File: config.mk
export PLATFORM = asap7
export DESIGN_NAME = regfile_scoreboard
export DESIGN_NICKNAME = d
export VERILOG_FILES = /design/src/rtl/mips_pkg.sv /design/src/rtl/regfile_pend_ctr.sv /design/src/rtl/regfile_scoreboard.sv
export SDC_FILE = /design/constraint.sdc
export NUM_CORES = 2
export LEC_CHECK = 0
export ABC_AREA = 1
export BUFFER_PORTS_ARGS = -buffer_cell BUFx4_ASAP7_75t_R
export CORE_MARGIN = 0.75
export CORE_UTILIZATION = 60
export CORNER = BC
export DETAILED_ROUTE_END_ITERATION = 6
export PLACE_DENSITY = 0.79
export SETUP_SLACK_MARGIN = 10.0
export SLEW_MARGIN = 20
export SYNTH_ARGS = -nofsm -noshare
export SYNTH_HDL_FRONTEND = slang
export SYNTH_SLANG_ARGS = --single-unit
File: constraint.sdc
# times in ps, capacitances in fF
create_clock -name clk -period 709 [get_ports clk]
set_input_delay 106.35 -clock clk [delete_from_list [all_inputs] [get_ports clk]]
set_output_delay 106.35 -clock clk [all_outputs]
set_load 2 [all_outputs]
File: src/rtl/mips_pkg.sv
// mips_pkg: shared datapath widths, the hardwired-zero register index and ALU control encodings.
package mips_pkg;
    localparam int DATA_W_DEF  = 32;
    localparam int REG_NUM_DEF = 32;
    localparam int ADDR_W_DEF  = $clog2(REG_NUM_DEF);
    localparam int NUM_RD_DEF  = 2;
    localparam int PEND_W_DEF  = 2;
    localparam int REG_ZERO    = 0;
    typedef enum logic [3:0] {
        ALUC_ADD = 4'b0000,
        ALUC_SUB = 4'b0100,
        ALUC_AND = 4'b0001,
        ALUC_OR  = 4'b0101,
        ALUC_XOR = 4'b0010,
        ALUC_LUI = 4'b0110,
        ALUC_SLL = 4'b0011,
        ALUC_SRL = 4'b0111,
        ALUC_SRA = 4'b1111
    } aluc_e;
endpackage

File: src/rtl/regfile_pend_ctr.sv
// regfile_pend_ctr: saturating pending-write counter for one register; clr wins, then a same-edge inc reloads 1.
module regfile_pend_ctr #(
    parameter int W = 2
) (
    input  logic         clk,
    input  logic         clrn,
    input  logic         inc,
    input  logic         dec,
    input  logic         clr,
    output logic [W-1:0] cnt,
    output logic         nz,
    output logic         full
);
    logic [W-1:0] cnt_nx;
    assign nz   = |cnt;
    assign full = &cnt;
    always_comb begin
        cnt_nx = clr                      ? W'(inc)      :
                 (inc && !dec && !full)   ? cnt + 1'b1   :
                 (dec && !inc && nz)      ? cnt - 1'b1   : cnt;
    end
    always_ff @(posedge clk or negedge clrn) begin
        if (!clrn) cnt <= '0;
        else       cnt <= cnt_nx;
    end
endmodule

File: src/rtl/regfile_scoreboard.sv
// regfile_scoreboard: multi-port MIPS register file with per-register pending-write scoreboard; REGFILE_BYPASS_EN enables write-through.
module regfile_scoreboard
    import mips_pkg::*;
#(
    parameter  int DATA_W  = DATA_W_DEF,
    parameter  int REG_NUM = REG_NUM_DEF,
    parameter  int NUM_RD  = NUM_RD_DEF,
    parameter  int PEND_W  = PEND_W_DEF,
    localparam int ADDR_W  = $clog2(REG_NUM)
) (
    input  logic                     clk,
    input  logic                     clrn,
    input  logic [NUM_RD*ADDR_W-1:0] rd_addr,
    output logic [NUM_RD*DATA_W-1:0] rd_data,
    output logic [NUM_RD-1:0]        rd_busy,
    input  logic                     iss_en,
    input  logic [ADDR_W-1:0]        iss_addr,
    output logic                     iss_ok,
    input  logic                     wb_en,
    input  logic [ADDR_W-1:0]        wb_addr,
    input  logic [DATA_W-1:0]        wb_data,
    input  logic                     flush,
    output logic                     pend_any
);
    localparam logic [ADDR_W-1:0] ZERO = ADDR_W'(REG_ZERO);
    logic [DATA_W-1:0]  regs [REG_NUM];
    logic [PEND_W-1:0]  cnt  [REG_NUM];
    logic [REG_NUM-1:0] nz, full;
    logic               iss_fire, wb_fire;
    assign wb_fire  = wb_en && wb_addr != ZERO;
    // A write-back retiring the same register frees a slot, so a full counter may still accept an issue.
    assign iss_ok   = !(full[iss_addr] && !(wb_fire && wb_addr == iss_addr));
    assign iss_fire = iss_en && iss_addr != ZERO && iss_ok;
    assign pend_any = |nz;
    always_ff @(posedge clk or negedge clrn) begin
        if (!clrn) for (int k = 0; k < REG_NUM; k++) regs[k] <= '0;
        else if (wb_fire) regs[wb_addr] <= wb_data;
    end
    for (genvar r = 0; r < REG_NUM; r++) begin : g_ctr
        if (r == 0) begin : g_zero
            assign cnt[r]  = '0;
            assign nz[r]   = 1'b0;
            assign full[r] = 1'b0;
        end else begin : g_cnt
            regfile_pend_ctr #(.W(PEND_W)) u_ctr (
                .clk  (clk),
                .clrn (clrn),
                .inc  (iss_fire && iss_addr == ADDR_W'(r)),
                .dec  (wb_fire && wb_addr == ADDR_W'(r)),
                .clr  (flush),
                .cnt  (cnt[r]),
                .nz   (nz[r]),
                .full (full[r])
            );
        end
    end
    for (genvar i = 0; i < NUM_RD; i++) begin : g_rd
        logic [ADDR_W-1:0] a;
        assign a = rd_addr[i*ADDR_W +: ADDR_W];
`ifdef REGFILE_BYPASS_EN
        logic hit;
        assign hit = wb_fire && wb_addr == a;
        assign rd_data[i*DATA_W +: DATA_W] = (a == ZERO) ? '0 : hit ? wb_data : regs[a];
        assign rd_busy[i] = a != ZERO && cnt[a] != '0 && !(hit && cnt[a] == PEND_W'(1));
`else
        assign rd_data[i*DATA_W +: DATA_W] = (a == ZERO) ? '0 : regs[a];
        assign rd_busy[i] = a != ZERO && cnt[a] != '0;
`endif
    end
endmodule

==> out/results.tsv <==
metric	value	unit
compound-gate portion of the synthesized area	31.29	%
via count	79840	
area delta synth->final	5.651	%
final hold viol count	0	
Fill cells	8487	
ys flop type	DFFASRHQNx1	
smallest hold slack	20.29	ps
Setup Viol. Count Final	0	
GRT overflow	0	
layout cell share with drive strength beyond 1	13.13	%
WP data arrival	521	ps
DR vias/cell	9.332	
Slew Limit Fails	0	
worst min path class	primary input to async pin	
H-tree level count	2	
xor and xnor fraction of the mapped netlist area	0.08124	%
Post-CTS Setup Bufs	0	
simple-gate area share of the yosys netlist	20.26	%
Initial Util	60.10	%
Power Total	7111	uW
R2R Path End	g_ctr[27].g_cnt.u_ctr.cnt[0]	
Synth Instances	7498	
post-route ant nets	0	
clk buf depth	3	
first-pass GRT wire length	43310	um
Ys Warns	1	
ys async rst share	100.0	%
final worst path period share	88.50	%
FF-to-FF setup slack	354	ps
chip width	42.06	um
worst reg2reg path startpoint	g_ctr[21].g_cnt.u_ctr.cnt[0]	
worst setup path startpoint	rd_addr[1]	
Startpoint Class	primary input	
CP endpoint kind	output port	
Post-CTS Resized	0	
DR WL/cell	3.577	um
Final Critical Period	627.5	ps
Root Buffer	BUFx8	
GRT Total Usage	20.18	%
routability cong.	0.6025	
Die ar.	1769	um^2
synth unique cells	40	
DRT Wirelength	30610	um
clk slew on worst S/H paths	17	ps
die height	42.06	um
top-count cell post-synth	AO21x1	
Initial DRC Count	2614	
fin worst setup slack	81.53	ps
# placed instances	8445	
Synth Cell Area	987.1	um^2
status	finished, final reports clean	
largest net degree at the start of global routing	116	
n_diodes	0	
row cnt	150	
CTS sink cnt	1054	
Tightest Pin Transition	280.8	ps
I/O Buffers	124	
Pleak	0.4880	uW
FF-to-FF path depth	15	
IO Pins	125	
largest family of logic cells by synthesized area	compound AO/OA/AOI/OAI gates	
number of max-cap violations	0	
post-detail-place hpwl	17750	um
drt drc	0	
RSZ-0062 raised after global routing	false	
CTS Hold Bufs	0	
Peak VDD IR	0.003550	V
max frequency	1.594	GHz
first-pass iteration count of the detailed router	5	
sequential cell area fraction in the yosys report	40.48	%
Placeable Area	1642	um^2
post-route setup TNS	0	ps
Worst Path Max Fanout	45	
critical path data required time	603	ps
clk_skew	9.128	ps
ranking of synthesized cells by area	DFFASRHQNx1 40%, AO21x1 16%, NOR2x1 9.2%, BUFx2 5.2%, AND3x1 4.1%	
final net count	8189	
Mapped Avg Cell Area	0.1316	um^2
CTS Buf Count	56	
dpl ws	126.8	ps
CTS tree	done	
Worst Setup EP	rd_busy[0]	
adder-cell share of the synthesized area	0	%
Synth area leader	DFFASRHQNx1	
Max-Slew Margin vs Limit	12.26	%
pwr dens	6819	nW/um^2
Cell Count, Final, Fillers Out	8556	
#FFs+latches synth	1054	
share of the synthesized area in the top cell type	40.48	%
Skew-Pair Late Insertion Delay	89	ps
kind of critical path	primary input to output port	
synth cell count leaders	1819 x AO21x1, 1054 x DFFASRHQNx1, 1037 x NOR2x1, 703 x BUFx2, 474 x INVx1	
number of global-route vias before repair	68030	
[through the flow]
stage	instance area (um^2)	utilization [%]
floorplan	1033	-
global placement	1017	61.91
detailed placement	1017	61.92
CTS	1041	63.40
global route	1043	63.50
finish	1043	63.50
[critical path: stages]
cell and delay [ps]:
BUFx4 28, INVx1 33, NOR2x2 39, BUFx6f 32
BUFx16f 32, AO22x1 44, AOI21x1 10, OA211x2 23
OAI21x1 8, NAND2x1 16, AOI21x1 11, BUFx4 29
[cells by family after synthesis]
| kind of cell | Yosys count |
|---|---|
| AND/OR/NAND/NOR | 2171 |
| other | 1 |
| XOR/XNOR | 5 |
| flip-flops | 1054 |
| AO/OA/AOI/OAI | 3030 |
| buffers and inverters | 1237 |
[how the worst min path moves through the flow]
stage	end	slack [ps]
floorplan	g_ctr[22].g_cnt.u_ctr.cnt[0]	41
global placement	g_ctr[23].g_cnt.u_ctr.cnt[0]	42
detailed placement	g_ctr[23].g_cnt.u_ctr.cnt[0]	44
CTS	regs[481]	13
global route	regs[481]	16
finish	regs[701]	20
[placed cells by master (no fill, tap or decap), drive strengths merged, types with 2 or more instances in the layout]
master / Yosys / final
XNOR2: 3 / 3
OA221: 28 / 28
AOI211: 11 / 11
AOI22: 21 / 21
NOR2: 1061 / 1061
OR4: 158 / 158
OA211: 88 / 88
OR5: 3 / 3
OR2: 51 / 51
NAND3: 2 / 2
AOI221: 7 / 7
AO221: 124 / 124
OA21: 302 / 302
OAI22: 21 / 21
INV: 496 / 519
AO32: 8 / 8
AOI21: 151 / 151
NOR3: 64 / 64
OA22: 17 / 17
NAND2: 260 / 260
AND2: 114 / 114
DFFASRHQN: 1054 / 1054
AND3: 457 / 457
AO21: 1819 / 1819
OAI21: 223 / 223
TIEHI: 1 / 1054
BUF: 741 / 346
XOR2: 2 / 2
AO22: 210 / 210
[routing by layer]
metal | part of all wire, % | wire (um) | track usage, % | vias up
M4 | 22 | 6594 | 7.971 | 1036
M7 | 0.023 | 7 | 0.04067 | -
M3 | 49 | 14880 | 41.73 | 9682
M6 | 0.12 | 36 | 0.003519 | 2
M2 | 26 | 7997 | 45.21 | 42980
M1 | - | - | - | 26100
M5 | 3.6 | 1096 | 4.226 | 45
[power breakdown]
group          switching, uW  internal, uW  leakage (uW)  total [uW]
Clock                    850           894        0.0233        1740
Combinational           1030          1110         0.339        2140
Sequential               537          2690         0.126        3230
[cell type report]
class	instances	area, um^2	share of cell area, %
tap	376	10.96	1.051
timing repair buffer	264	29.36	2.816
sequential	1054	399.6	38.31
multi-input combinational	5206	510.3	48.93
clock buffer	82	21.80	2.090
tie	1054	46.10	4.421
clock inverter	24	2.508	0.2405
inverter	496	22.31	2.139
[sequential cells by signal, indices dropped and copies added, names as in the netlist]
signal                 count
regs                     992
g_ctr.g_cnt.u_ctr.cnt     62
No activity file was read; power rests on OpenSTA's default activity.
